File: src/rtl/axi_rd_arbiter.sv
// Purpose : round-robin share of one AXI4 read master (AR+R) among NREQ command requesters, one burst in flight.
// Latency : accept in cycle 0, arvalid in cycle 1, first R beat forwarded from cycle 2; next accept after the rlast handshake.
// Backpr. : AR held stable until arready; R is pass-through, so rready follows the granted requester's rsp_ready_in.
// Optional: define AXI_RD_ARB_TIMEOUT_EN to add an R-channel watchdog that ends a stalled burst with one SLVERR beat.
module axi_rd_arbiter #(
   parameter int NREQ       = 4,
   parameter int ADDRWIDTH  = 32,
   parameter int DATAWIDTH  = 32,
   parameter int TMO_CYCLES = 1024
) (
   input  logic                      clk_in,
   input  logic                      rst_n_in,
   input  logic [NREQ-1:0]           req_valid_in,
   output logic [NREQ-1:0]           req_ready_out,
   input  logic [NREQ*ADDRWIDTH-1:0] req_addr_in,
   input  logic [NREQ*8-1:0]         req_len_in,
   output logic [NREQ-1:0]           rsp_valid_out,
   input  logic [NREQ-1:0]           rsp_ready_in,
   output logic [DATAWIDTH-1:0]      rsp_data_out,
   output logic [1:0]                rsp_resp_out,
   output logic                      rsp_last_out,
   output logic [ADDRWIDTH-1:0]      m_axi_araddr_out,
   output logic [7:0]                m_axi_arlen_out,
   output logic [11:0]               m_axi_arid_out,
   output logic [1:0]                m_axi_arburst_out,
   output logic [2:0]                m_axi_arsize_out,
   output logic [3:0]                m_axi_arcache_out,
   output logic                      m_axi_arlock_out,
   output logic [2:0]                m_axi_arprot_out,
   output logic [3:0]                m_axi_arqos_out,
   output logic [3:0]                m_axi_arregion_out,
   output logic                      m_axi_arvalid_out,
   input  logic                      m_axi_arready_in,
   input  logic [DATAWIDTH-1:0]      m_axi_rdata_in,
   input  logic [11:0]               m_axi_rid_in,
   input  logic [1:0]                m_axi_rresp_in,
   input  logic                      m_axi_rlast_in,
   input  logic                      m_axi_rvalid_in,
   output logic                      m_axi_rready_out
);

   localparam int         GW     = (NREQ > 1) ? $clog2(NREQ) : 1;
   localparam logic [2:0] ARSIZE = 3'($clog2(DATAWIDTH / 8));

   localparam logic [1:0] S_IDLE = 2'd0;
   localparam logic [1:0] S_ADDR = 2'd1;
   localparam logic [1:0] S_DATA = 2'd2;

   logic [1:0]           state;
   logic [GW-1:0]        rr_ptr;
   logic [GW-1:0]        grant;
   logic [GW-1:0]        sel_idx;
   logic                 sel_vld;
   logic [NREQ-1:0]      sel_oh;
   logic [NREQ-1:0]      gnt_oh;
   logic [GW-1:0]        next_ptr;
   logic                 arvalid_q;
   logic [ADDRWIDTH-1:0] araddr_q;
   logic [7:0]           arlen_q;
   logic                 r_hs;
   logic                 burst_done;
   logic                 tmo_pend;

   // rid is ignored: only one read is ever outstanding, so every beat belongs to the grant
   logic                 rid_unused;
   assign rid_unused = ^m_axi_rid_in;

   // AR sideband that never changes
   assign m_axi_arburst_out  = 2'b01;
   assign m_axi_arsize_out   = ARSIZE;
   assign m_axi_arcache_out  = 4'b0011;
   assign m_axi_arlock_out   = 1'b0;
   assign m_axi_arprot_out   = 3'b000;
   assign m_axi_arqos_out    = 4'b0000;
   assign m_axi_arregion_out = 4'b0000;

   assign m_axi_arvalid_out = arvalid_q;
   assign m_axi_araddr_out  = araddr_q;
   assign m_axi_arlen_out   = arlen_q;
   assign m_axi_arid_out    = 12'(grant);

   assign sel_oh   = NREQ'(1) << sel_idx;
   assign gnt_oh   = NREQ'(1) << grant;
   assign next_ptr = (grant == GW'(NREQ - 1)) ? '0 : grant + 1'b1;

   // Pick the first valid requester searching cyclically upward from rr_ptr
   always_comb begin
      logic [GW-1:0] idx;
      idx     = '0;
      sel_vld = 1'b0;
      sel_idx = '0;
      for (int k = 0; k < NREQ; k++) begin
         idx = GW'((int'(rr_ptr) + k) % NREQ);
         if (!sel_vld && req_valid_in[idx]) begin
            sel_vld = 1'b1;
            sel_idx = idx;
         end
      end
   end

   // Accept pulse only while idle; also kept low while reset is asserted
   assign req_ready_out = (rst_n_in && (state == S_IDLE) && sel_vld) ? sel_oh : '0;

   // R channel steering: direct pass-through in DATA, or the synthetic error beat on watchdog expiry
   always_comb begin
      m_axi_rready_out = 1'b0;
      rsp_valid_out    = '0;
      rsp_data_out     = '0;
      rsp_resp_out     = 2'b00;
      rsp_last_out     = 1'b0;
      if (state == S_DATA) begin
         if (tmo_pend) begin
            rsp_valid_out = gnt_oh;
            rsp_resp_out  = 2'b10;
            rsp_last_out  = 1'b1;
         end else begin
            m_axi_rready_out = rsp_ready_in[grant];
            rsp_valid_out    = gnt_oh & {NREQ{m_axi_rvalid_in}};
            rsp_data_out     = m_axi_rdata_in;
            rsp_resp_out     = m_axi_rresp_in;
            rsp_last_out     = m_axi_rlast_in;
         end
      end
   end

   assign r_hs = m_axi_rvalid_in && m_axi_rready_out;

`ifdef AXI_RD_ARB_TIMEOUT_EN
   logic [15:0] tmo_cnt;

   assign tmo_pend   = (tmo_cnt == 16'(TMO_CYCLES));
   assign burst_done = (r_hs && m_axi_rlast_in) || (tmo_pend && rsp_ready_in[grant]);

   // Watchdog counts DATA cycles without an R handshake; freezes once expired
   always_ff @(posedge clk_in or negedge rst_n_in) begin
      if (!rst_n_in) begin
         tmo_cnt <= '0;
      end else if ((state == S_ADDR) && m_axi_arready_in) begin
         tmo_cnt <= '0;
      end else if (state == S_DATA) begin
         if (r_hs) begin
            tmo_cnt <= '0;
         end else if (!tmo_pend) begin
            tmo_cnt <= tmo_cnt + 16'd1;
         end
      end
   end
`else
   // Watchdog compiled out: TMO_CYCLES is never negative, so this is a constant 0
   assign tmo_pend   = (TMO_CYCLES < 0);
   assign burst_done = r_hs && m_axi_rlast_in;
`endif

   // Control FSM: grant and capture command, present AR, wait for the end of the burst
   always_ff @(posedge clk_in or negedge rst_n_in) begin
      if (!rst_n_in) begin
         state     <= S_IDLE;
         rr_ptr    <= '0;
         grant     <= '0;
         arvalid_q <= 1'b0;
         araddr_q  <= '0;
         arlen_q   <= '0;
      end else begin
         case (state)
            S_IDLE: begin
               if (sel_vld) begin
                  grant     <= sel_idx;
                  araddr_q  <= req_addr_in[sel_idx*ADDRWIDTH +: ADDRWIDTH];
                  arlen_q   <= req_len_in[sel_idx*8 +: 8];
                  arvalid_q <= 1'b1;
                  state     <= S_ADDR;
               end
            end
            S_ADDR: begin
               if (m_axi_arready_in) begin
                  arvalid_q <= 1'b0;
                  state     <= S_DATA;
               end
            end
            S_DATA: begin
               if (burst_done) begin
                  rr_ptr <= next_ptr;
                  state  <= S_IDLE;
               end
            end
            default: begin
               arvalid_q <= 1'b0;
               state     <= S_IDLE;
            end
         endcase
      end
   end

endmodule

File: config.mk
export PLATFORM = asap7
export DESIGN_NAME = axi_rd_arbiter
export DESIGN_NICKNAME = d
export VERILOG_FILES = /design/src/rtl/axi_rd_arbiter.sv
export SDC_FILE = /design/constraint.sdc
export NUM_CORES = 1
export LEC_CHECK = 0
export ABC_CLOCK_PERIOD_IN_PS = 500
export BUFFER_PORTS_ARGS = -buffer_cell BUFx4_ASAP7_75t_R
export CAP_MARGIN = 20
export CORE_MARGIN = 0.5
export CORE_UTILIZATION = 28
export CORNER = WC
export DETAILED_ROUTE_END_ITERATION = 8
export GPL_TIMING_DRIVEN = 0
export PLACE_DENSITY = 0.68
export SETUP_SLACK_MARGIN = 10.0
export SYNTH_ARGS = -nofsm -noshare
export SYNTH_HDL_FRONTEND = slang
export SYNTH_SLANG_ARGS = --single-unit
File: constraint.sdc
# times in ps, capacitances in fF
create_clock -name clk_in -period 500 [get_ports clk_in]
set_input_delay 25 -clock clk_in [delete_from_list [all_inputs] [get_ports clk_in]]
set_output_delay 25 -clock clk_in [all_outputs]
set_load 2 [all_outputs]
==> results of run 1 <==
==> cell usage after synthesis, types with 2 or more instances <==
library cell,n,share of area
AND2x2,20,0.026
AND3x1,123,0.16
AND4x1,7,0.011
AO21x1,21,0.027
AO221x1,28,0.061
AO22x1,3,0.0058
AO31x2,14,0.049
BUFx2,61,0.066
BUFx3,9,0.012
BUFx6f,9,0.019
DFFASRHQNx1,47,0.26
INVx1,57,0.037
NAND2x1,44,0.057
NOR2x1,2,0.0026
OA211x2,4,0.0069
OA21x2,5,0.0076
OA31x2,50,0.16
OR4x1,2,0.0030
==> sequential cells by signal, indices dropped and copies added (netlist names) <==
register / flops
state: 2
m_axi_arvalid_out: 1
m_axi_arlen_out: 8
grant: 2
rr_ptr: 2
m_axi_araddr_out: 32
==> stage by stage <==
step / hold slack [ps] / util
final: 4.71 / 0.476
after global routing: 0.0181 / 0.476
after CTS: 0.0259 / 0.464
after detailed placement: 76.5 / 0.437
after global placement: 75.6 / 0.437
after floorplan: -3.25 / -
==> tightest hold or removal path: stages <==
cell and delay [ps]:
BUFx4 34, AO31x2 29, OA31x2 34
==> logic make-up after synthesis <==
logic type | share of synthesized area
compound gates | 0.326
buf+inv | 0.137
xor+xnor | 0.00238
flops | 0.265
other cells | 0.00130
simple gates | 0.269
==> timing repair <==
action                                  4_1_cts  5_1_grt
setup buffers                                17        0
pin swaps                                     7        1
hold buffers                                 48       37
endpoints found under the setup margin        4       44
hold endpoints to repair                     73       26
cloned                                        0        0
==> metal layers <==
| metal | up-vias | GRT usage | wire, um |
|---|---|---|---|
| M1 | 2690 | - | - |
| M2 | 3502 | 0.208 | 784 |
| M3 | 585 | 0.197 | 1070 |
| M4 | 183 | 0.0493 | 325 |
| M5 | 4 | 0.0466 | 178 |
| M6 | 2 | 0 | 0 |
| M7 | - | 0 | 0 |
==> power by group through the flow <==
stage	clock, mW	sequential [mW]	combinational, mW
after floorplan	0	0.195	0.476
after global routing	0.0522	0.200	0.746
after CTS	0.0492	0.196	0.711
final	0.0482	0.196	0.713
after detailed placement	0	0.199	0.674
after global placement	0	0.199	0.670
==> layout by cell type, fill, tap and decap left out, types with 2 or more instances in the layout <==
cell,instances
BUFx2,150
AO31x2,14
OA21x2,5
AO21x1,21
AND4x1,7
AO22x1,3
TIELOx1,27
AO221x1,28
BUFx6f,22
INVx2,2
BUFx4f,5
INVx1,56
OA31x2,50
BUFx3,8
INVx3,2
OR4x1,2
NOR2x1,2
BUFx4,294
TIEHIx1,51
DFFASRHQNx1,47
AND3x1,123
OA211x2,4
NAND2x1,44
AND2x2,20
==> layout make-up <==
class,instances,area share
inverters,58,0.0227
repair buffers,394,0.334
multi-input cells,331,0.355
well taps,114,0.0294
clock buffers,6,0.00515
clock inverters,2,0.00129
flip-flops and latches,47,0.157
tie cells,78,0.0302
plain buffers,80,0.0651
==> worst paths after layout <==
check	startpoint	end	slack (ps)	cells after the start
worst max register to register	rr_ptr[1]$_DFFE_PN0P_	m_axi_araddr_out[4]$_DFFE_PN0P_	12	9
worst max-delay path	rr_ptr[1]$_DFFE_PN0P_	req_ready_out[2]	2	8
worst min-delay path	req_addr_in[89]	m_axi_araddr_out[25]$_DFFE_PN0P_	5	3
worst min register to register	m_axi_arvalid_out$_DFFE_PN0P_	m_axi_arvalid_out$_DFFE_PN0P_	110	2
min in group asynchronous	rst_n_in	m_axi_araddr_out[17]$_DFFE_PN0P_	9	4
max in group asynchronous	rst_n_in	m_axi_arlen_out[7]$_DFFE_PN0P_	392	5
==> metrics.txt, run 1 <==
Filler Cell Count=between 1000 and 1500; multi-input logic area=roughly 40 sq um; drt wl/cell=2.12 um; CTS tree=done; Vias=between 6000 and 7000; TritonCTS Sinks=47; worst slew slack as a fraction of its limit=0.637; Max-Cap Viols=0; non-filler instance count after layout=1110; minimum clock period=498 ps; Psw=between 0.3 and 0.4 mW; largest net degree at the start of global routing=42; crit-path max cell delay=between 100 and 150 ps; drt total wl=approximately 2400 um; CTS Buf Count=5; worst slew pin tran=approximately 120 ps; fin area=about 110 sq um; sequential area share after synthesis=0.265; PD cells=approximately 8500 mW/mm^2; # setup viols final=0; drt via density=~6.3; Yosys reg bits=47; Die H=16.5 um; status=complete, no violations; Comb power frac=0.745; H-tree depth=2; fraction of layout cells with a size suffix above 1=0.582; Pwr Total=between 0.9 and 1 mW; Worst Skew=just under 8 ps; yosys warns=1; fin nets=1214; Worst path top cell family by delay=buffers and inverters; CTS clk-pin slew, worst paths=between 40 and 50 ps; Sequential Power Share=0.205; pre-CTS setup slack=between 20 and 25 ps; Post-DRT Antenna Nets=0; Setup crit end kind=primary output; CP Cell Sequence=BUFx6f -> AND3x1 -> AO221x1 -> BUFx6f -> NOR3x2 -> BUFx6f -> AND4x1 -> BUFx6f; synth-to-layout area growth=68.1%; largest fanout on the critical path=5; Netlist cell types=30; Detail Placement HPWL=between 1500 and 2000 um; Worst VDD drop=2.87 mV; WS Path Type=reg2out; DR iter-0 viols=154; Die Area=between 200 and 300 sq um; FFs w/ async S/R, synth=1.00; area of the core=~240 sq um; Tot GR Track Use=0.102; CTS max path bufs=2; Starting Density=0.283; global-route wire length before repair=3380 um; Int Pwr=0.569 mW; Clk network pwr share=0.050; most frequent CP cell=BUFx6f; Crit path arrival time=roughly 470 ps; Initial DRT Pass Iterations=4; Slew Limit Fails=0; later-pin clock latency in the skew report=roughly 90 ps; leakage power=about 1300 nW; dpl cells=1000; Sw Share=0.405; RSZ-0062 raised after global routing=yes; final worst-path setup slack=around 2.3 ps; synthesized area per cell=~0.13 sq um; # rows=57; Ant. Diodes=0; Syn Inst Count=~520; Req. time, crit path=roughly 480 ps; Die X=around 17 um; Buffers on Ports=292; Hold Path Class=in2reg; setup tns final=0 ps; register area=around 18 sq um; placed cell areas=slightly above 100 sq um; Mapped Area=around 67 sq um; grt ovf=0; Setup crit start kind=register; Max Clock Freq=2.01 GHz; GP Congestion=between 0.5 and 0.6; vias in the first global route=6708; WP buf/inv=4; Tcrit/Tclk final=0.995; Fin. Hold Viols=0; io pins=about 340; Top FF cell, synth=DFFASRHQNx1; Worst path slowest cell=DFFASRHQNx1; CTS Root Cell=BUFx4; DRC viols=0
(Power assumes the default switching activity.)
==> inputs of run 2 (changes only) <==
- SETUP_SLACK_MARGIN: 10.0 -> 30.0
==> run 2 against run 1 <==
Against the previous run: setup slack got worse by 0.62 ps; design area is 1.8% higher; count of clock-buffer cells in the layout did not move; first-iteration DRC count shrank 19%; clock skew down 0.62 ps; via count up 0.37%; largest power group unchanged.
==> metrics.txt, run 2 (same netlist as run 1, synthesis figures left out) <==
status=complete, no violations; Max Clock Freq=approximately 2.0 GHz; Worst VDD drop=2.92 mV; CTS max path bufs=2; RSZ-0062 raised after global routing=yes; Worst path slowest cell=DFFASRHQNx1; # rows=57; Req. time, crit path=475 ps; fraction of layout cells with a size suffix above 1=0.591; Buffers on Ports=292; Pwr Total=0.986 mW; worst slew pin tran=116 ps; Detail Placement HPWL=between 1500 and 2000 um; WP buf/inv=4; Crit Reg-Reg Startpoint=rr_ptr[1]$_DFFE_PN0P_; Starting Density=0.283; Slew Limit Fails=0; vias in the first global route=about 6700; area of the core=between 200 and 250 sq um; hold slack=roughly 4.5 ps; Worst path top cell family by delay=buffers and inverters; Tot GR Track Use=0.102; # setup viols final=0; most frequent cells in the layout=293 x BUFx4, 154 x BUFx2, 122 x AND3x1; dpl cells=1000; DRC viols=0; CTS clk-pin slew, worst paths=approximately 41 ps; final worst-path setup slack=1.70 ps; Hold Path Class=in2reg; placed cell areas=104 sq um; Initial DRT Pass Iterations=4; Vias=about 7000; io pins=about 340; fin area=about 120 sq um; Die X=16.5 um; non-filler instance count after layout=~1100; PD cells=between 8000 and 9000 mW/mm^2; DR iter-0 viols=roughly 120; Fin. Hold Viols=0; Crit path arrival time=about 470 ps; setup tns final=0 ps; Hold Crit Depth=3; TritonCTS Sinks=47; crit-path max cell delay=between 100 and 150 ps; global-route wire length before repair=~3400 um; minimum clock period=roughly 500 ps; Worst Hold End=m_axi_araddr_out[13]$_DFFE_PN0P_; synth-to-layout area growth=71.1%; largest fanout on the critical path=5; largest net degree at the start of global routing=between 40 and 50; WS Path Type=reg2out; max FFs per register=32; later-pin clock latency in the skew report=87 ps; Tcrit/Tclk final=0.997; pre-CTS setup slack=approximately 21 ps; Setup crit start kind=register; R2R Path End=m_axi_araddr_out[4]$_DFFE_PN0P_; CTS Buf Count=5; length of routed M3 wiring=approximately 1100 um; WL M4=between 300 and 400 um; drt total wl=about 2400 um; drt via density=between 6 and 7; Worst Hold Launch=req_addr_in[13]; Post-DRT Antenna Nets=0; CTS tree=done; GP Congestion=slightly below 0.6; reg-to-reg slack, setup=~11 ps; grt ovf=0; most frequent CP cell=BUFx6f; Final Util=0.484; Max-Cap Viols=0; Die Area=roughly 270 sq um; H-tree depth=2; commonest non-fill, non-tap cell in the layout=BUFx4; R2R depth=9; worst slew slack as a fraction of its limit=0.637; Ant. Diodes=0; leakage power=~1400 nW; fin nets=around 1200; Worst Skew=7.24 ps; CP Cell Sequence=BUFx6f -> AND3x1 -> AO221x1 -> BUFx6f -> NOR3x2 -> BUFx6f -> AND4x1 -> BUFx6f; M2 wire length=792 um; Setup crit end kind=primary output; CTS Root Cell=BUFx4; Die H=approximately 17 um; drt wl/cell=approximately 2.1 um
run 2: changes by cell type in the layout (fill, tap and decap cells not counted), sizes merged:
| cell | before | now |
|---|---|---|
| BUF | 480 | 493 |
run 2: final cells by class:
class | instances | area [sq um]
flip-flops and latches | 47 | 17.8
tie cells | 78 | 3.41
multi-input cells | 331 | 40.2
inverters | 58 | 2.58
plain buffers | 80 | 7.93
well taps | 114 | 3.32
clock inverters | 2 | 0.146
fillers | 1243 | 123
clock buffers | 6 | 0.583
repair buffers | 407 | 39.1
run 2: worst max-delay path by stage:
stage,from,endpoint,slack [ps],cells past startpoint
2_1_floorplan,rr_ptr[0]$_DFFE_PN0P_,m_axi_araddr_out[11]$_DFFE_PN0P_,57,6
3_3_place_gp,rr_ptr[0]$_DFFE_PN0P_,m_axi_araddr_out[24]$_DFFE_PN0P_,23,6
3_5_place_dp,rr_ptr[0]$_DFFE_PN0P_,m_axi_araddr_out[0]$_DFFE_PN0P_,21,6
4_1_cts,rr_ptr[1]$_DFFE_PN0P_,req_ready_out[2],1,8
5_1_grt,rr_ptr[1]$_DFFE_PN0P_,req_ready_out[2],-17,8
6_report,rr_ptr[1]$_DFFE_PN0P_,req_ready_out[2],2,8
run 2: routing by layer:
| metal | up-vias | track usage |
|---|---|---|
| M6 | 2 | 0 |
| M3 | 569 | 0.197 |
| M2 | 3524 | 0.210 |
| M7 | - | 0 |
| M4 | 179 | 0.0481 |
| M5 | 2 | 0.0466 |
| M1 | 2716 | - |
run 2: worst reg2reg max path: stages, from the launching register on:
cell and delay [ps]:
DFFASRHQNx1 105, BUFx6f 40, AND3x1 25, AO221x1 59, BUFx6f 35, NOR3x2 18, BUFx2 51, BUFx4f 48
AND3x1 46, OA31x2 41
run 2: where the power goes:
group | internal (mW) | switching [mW]
logic | 0.412 | 0.329
registers | 0.161 | 0.0346
clock network | 0.0171 | 0.0310
run 2: what timing repair did:
action,CTS,global route
cloned,1,1
endpoints found under the hold margin,73,26
setup buffers,17,11
hold buffers,48,37
pin swaps,8,4
setup endpoints to repair,77,51
==> inputs of run 3 (changes only) <==
==> constraint.sdc (replaced) <==
# times in ps, capacitances in fF
create_clock -name clk_in -period 500 [get_ports clk_in]
set_input_delay 50 -clock clk_in [delete_from_list [all_inputs] [get_ports clk_in]]
set_output_delay 50 -clock clk_in [all_outputs]
set_load 10 [all_outputs]
==> run 3 against run 2 <==
Against the previous run: the run now ends with setup timing unresolved; core utilization fell by 2.3 points; clock power rose by 13%; global-route usage fell by 0.11 points; sequential power hardly changed; non-clock buffer count fell by 78; critical path type unchanged.
==> metrics.txt, run 3 (same netlist as run 1, synthesis figures left out) <==
CTS max path bufs=2; DRC viols=0; length of routed M3 wiring=1020 um; Fin. Hold Viols=0; most frequent cells in the layout=293 x BUFx4, 122 x AND3x1, 72 x BUFx2; Initial DRT Pass Iterations=4; DR iter-0 viols=~140; io pins=337; Tcrit/Tclk final=1.06; Ant. Diodes=0; largest fanout on the critical path=6; Slew Limit Fails=0; CTS Buf Count=5; Setup crit end kind=primary output; Int Pwr=around 0.60 mW; placed cell areas=a little over 100 sq um; Die Area=about 270 sq um; TritonCTS Sinks=between 40 and 50; fin nets=around 1100; # setup viols final=4; minimum clock period=529 ps; max FFs per register=32; later-pin clock latency in the skew report=between 80 and 90 ps; Sequential Power Share=0.163; M2 wire length=between 700 and 800 um; Crit path arrival time=between 400 and 500 ps; Worst VDD drop=about 4.9 mV; PD cells=10800 mW/mm^2; fraction of layout cells with a size suffix above 1=0.559; Tot GR Track Use=0.101; commonest non-fill, non-tap cell in the layout=BUFx4; failing checks=setup timing; H-tree depth=2; WS Path Type=reg2out; Comb power frac=0.791; Final Util=0.461; vias in the first global route=6354; Buffers on Ports=around 290; CTS Root Cell=BUFx4; Detail Placement HPWL=1830 um; largest net degree at the start of global routing=27; WL M4=about 330 um; leakage power=between 1000 and 1500 nW; Psw=roughly 0.6 mW; Hold Path Class=in2reg; setup tns final=-71.1 ps; dpl cells=1000; fin area=approximately 110 sq um; Worst Skew=~5.5 ps; Req. time, crit path=450 ps; grt ovf=0; Max-Cap Viols=0; worst slew slack as a fraction of its limit=0.432; Die H=around 17 um; Max Clock Freq=1.89 GHz; synth-to-layout area growth=62.8%; CTS clk-pin slew, worst paths=between 40 and 50 ps; final worst-path setup slack=-28.9 ps; Starting Density=0.283; worst slew pin tran=around 180 ps; Setup crit start kind=register; Clk network pwr share=0.046; CTS tree=done; Post-DRT Antenna Nets=0; Die X=16.5 um; RSZ-0062 raised after global routing=yes; # rows=between 50 and 60; GP Congestion=0.574; drt via density=approximately 6.4; drt wl/cell=between 2 and 2.5 um; status=finished with violations; drt total wl=about 2300 um; non-filler instance count after layout=~1000; global-route wire length before repair=3340 um; Vias=just under 7000; Sw Share=0.496; area of the core=between 200 and 250 sq um
## run 3: cell count changes in the layout (fill, tap and decap cells not counted), sizes merged
cell and delta:
BUF -78
## run 3: area by class of cell
type / count / area (sq um)
buffer: 80 / 8.03
clock buffer: 6 / 0.714
clock inverter: 2 / 0.175
fill: 1206 / 128
inverter: 58 / 2.58
multi-input combinational: 331 / 40.2
sequential: 47 / 17.8
tap: 114 / 3.32
tie: 78 / 3.41
timing repair buffer: 329 / 33.3
## run 3: routing by layer
| layer | global-route usage | share of wire |
|---|---|---|
| M2 | 0.205 | 0.34 |
| M3 | 0.191 | 0.44 |
| M4 | 0.0534 | 0.14 |
| M5 | 0.0490 | 0.083 |
| M6 | 0 | 0 |
| M7 | 0 | 0.00043 |
## run 3: per-stage QoR
stage	hold WS [ps]	setup WS [ps]	total power [mW]
2_1_floorplan	21.8	29.9	0.867
3_3_place_gp	102	-23.0	1.07
3_5_place_dp	99.8	-24.2	1.07
4_1_cts	10.7	-33.3	1.16
5_1_grt	7.23	-44.5	1.23
6_report	12.6	-28.9	1.19
## run 3: final timing paths
path / start / to / slack, ps / cells past startpoint
max in group asynchronous: rst_n_in / m_axi_araddr_out[20]$_DFFE_PN0P_ / 397 / 3
max reg2reg: rr_ptr[1]$_DFFE_PN0P_ / m_axi_arlen_out[2]$_DFFE_PN0P_ / 14 / 10
min reg2reg: m_axi_arvalid_out$_DFFE_PN0P_ / m_axi_arvalid_out$_DFFE_PN0P_ / 110 / 2
max: rr_ptr[1]$_DFFE_PN0P_ / req_ready_out[0] / -29 / 7
min: m_axi_arready_in / state[0]$_DFFE_PN0P_ / 13 / 3
min in group asynchronous: rst_n_in / m_axi_arlen_out[6]$_DFFE_PN0P_ / 52 / 3
## run 3: worst max-delay path, stage by stage, from the launching register on
cell         delay [ps]
DFFASRHQNx1         105
BUFx6f               39
AND3x1               24
AO221x1              65
OR3x2                66
BUFx6f               30
AND4x2               27
BUFx6f               34
## run 3: power groups by stage
stage | Sequential [mW] | Clock, mW | Combinational (mW)
detailed placement | 0.199 | 0 | 0.873
finish | 0.194 | 0.0545 | 0.938
floorplan | 0.195 | 0 | 0.672
global route | 0.197 | 0.0581 | 0.971
global placement | 0.199 | 0 | 0.869
CTS | 0.194 | 0.0556 | 0.911
## run 3: what timing repair did
| action | CTS | global route |
|---|---|---|
| pin swaps | 4 | 8 |
| hold buffers | 3 | 0 |
| setup buffers | 20 | 11 |
| endpoints found under the setup margin | 78 | 50 |
| cloned | 0 | 3 |
| endpoints found under the hold margin | 26 | 0 |
| resized for setup | 41 | 31 |
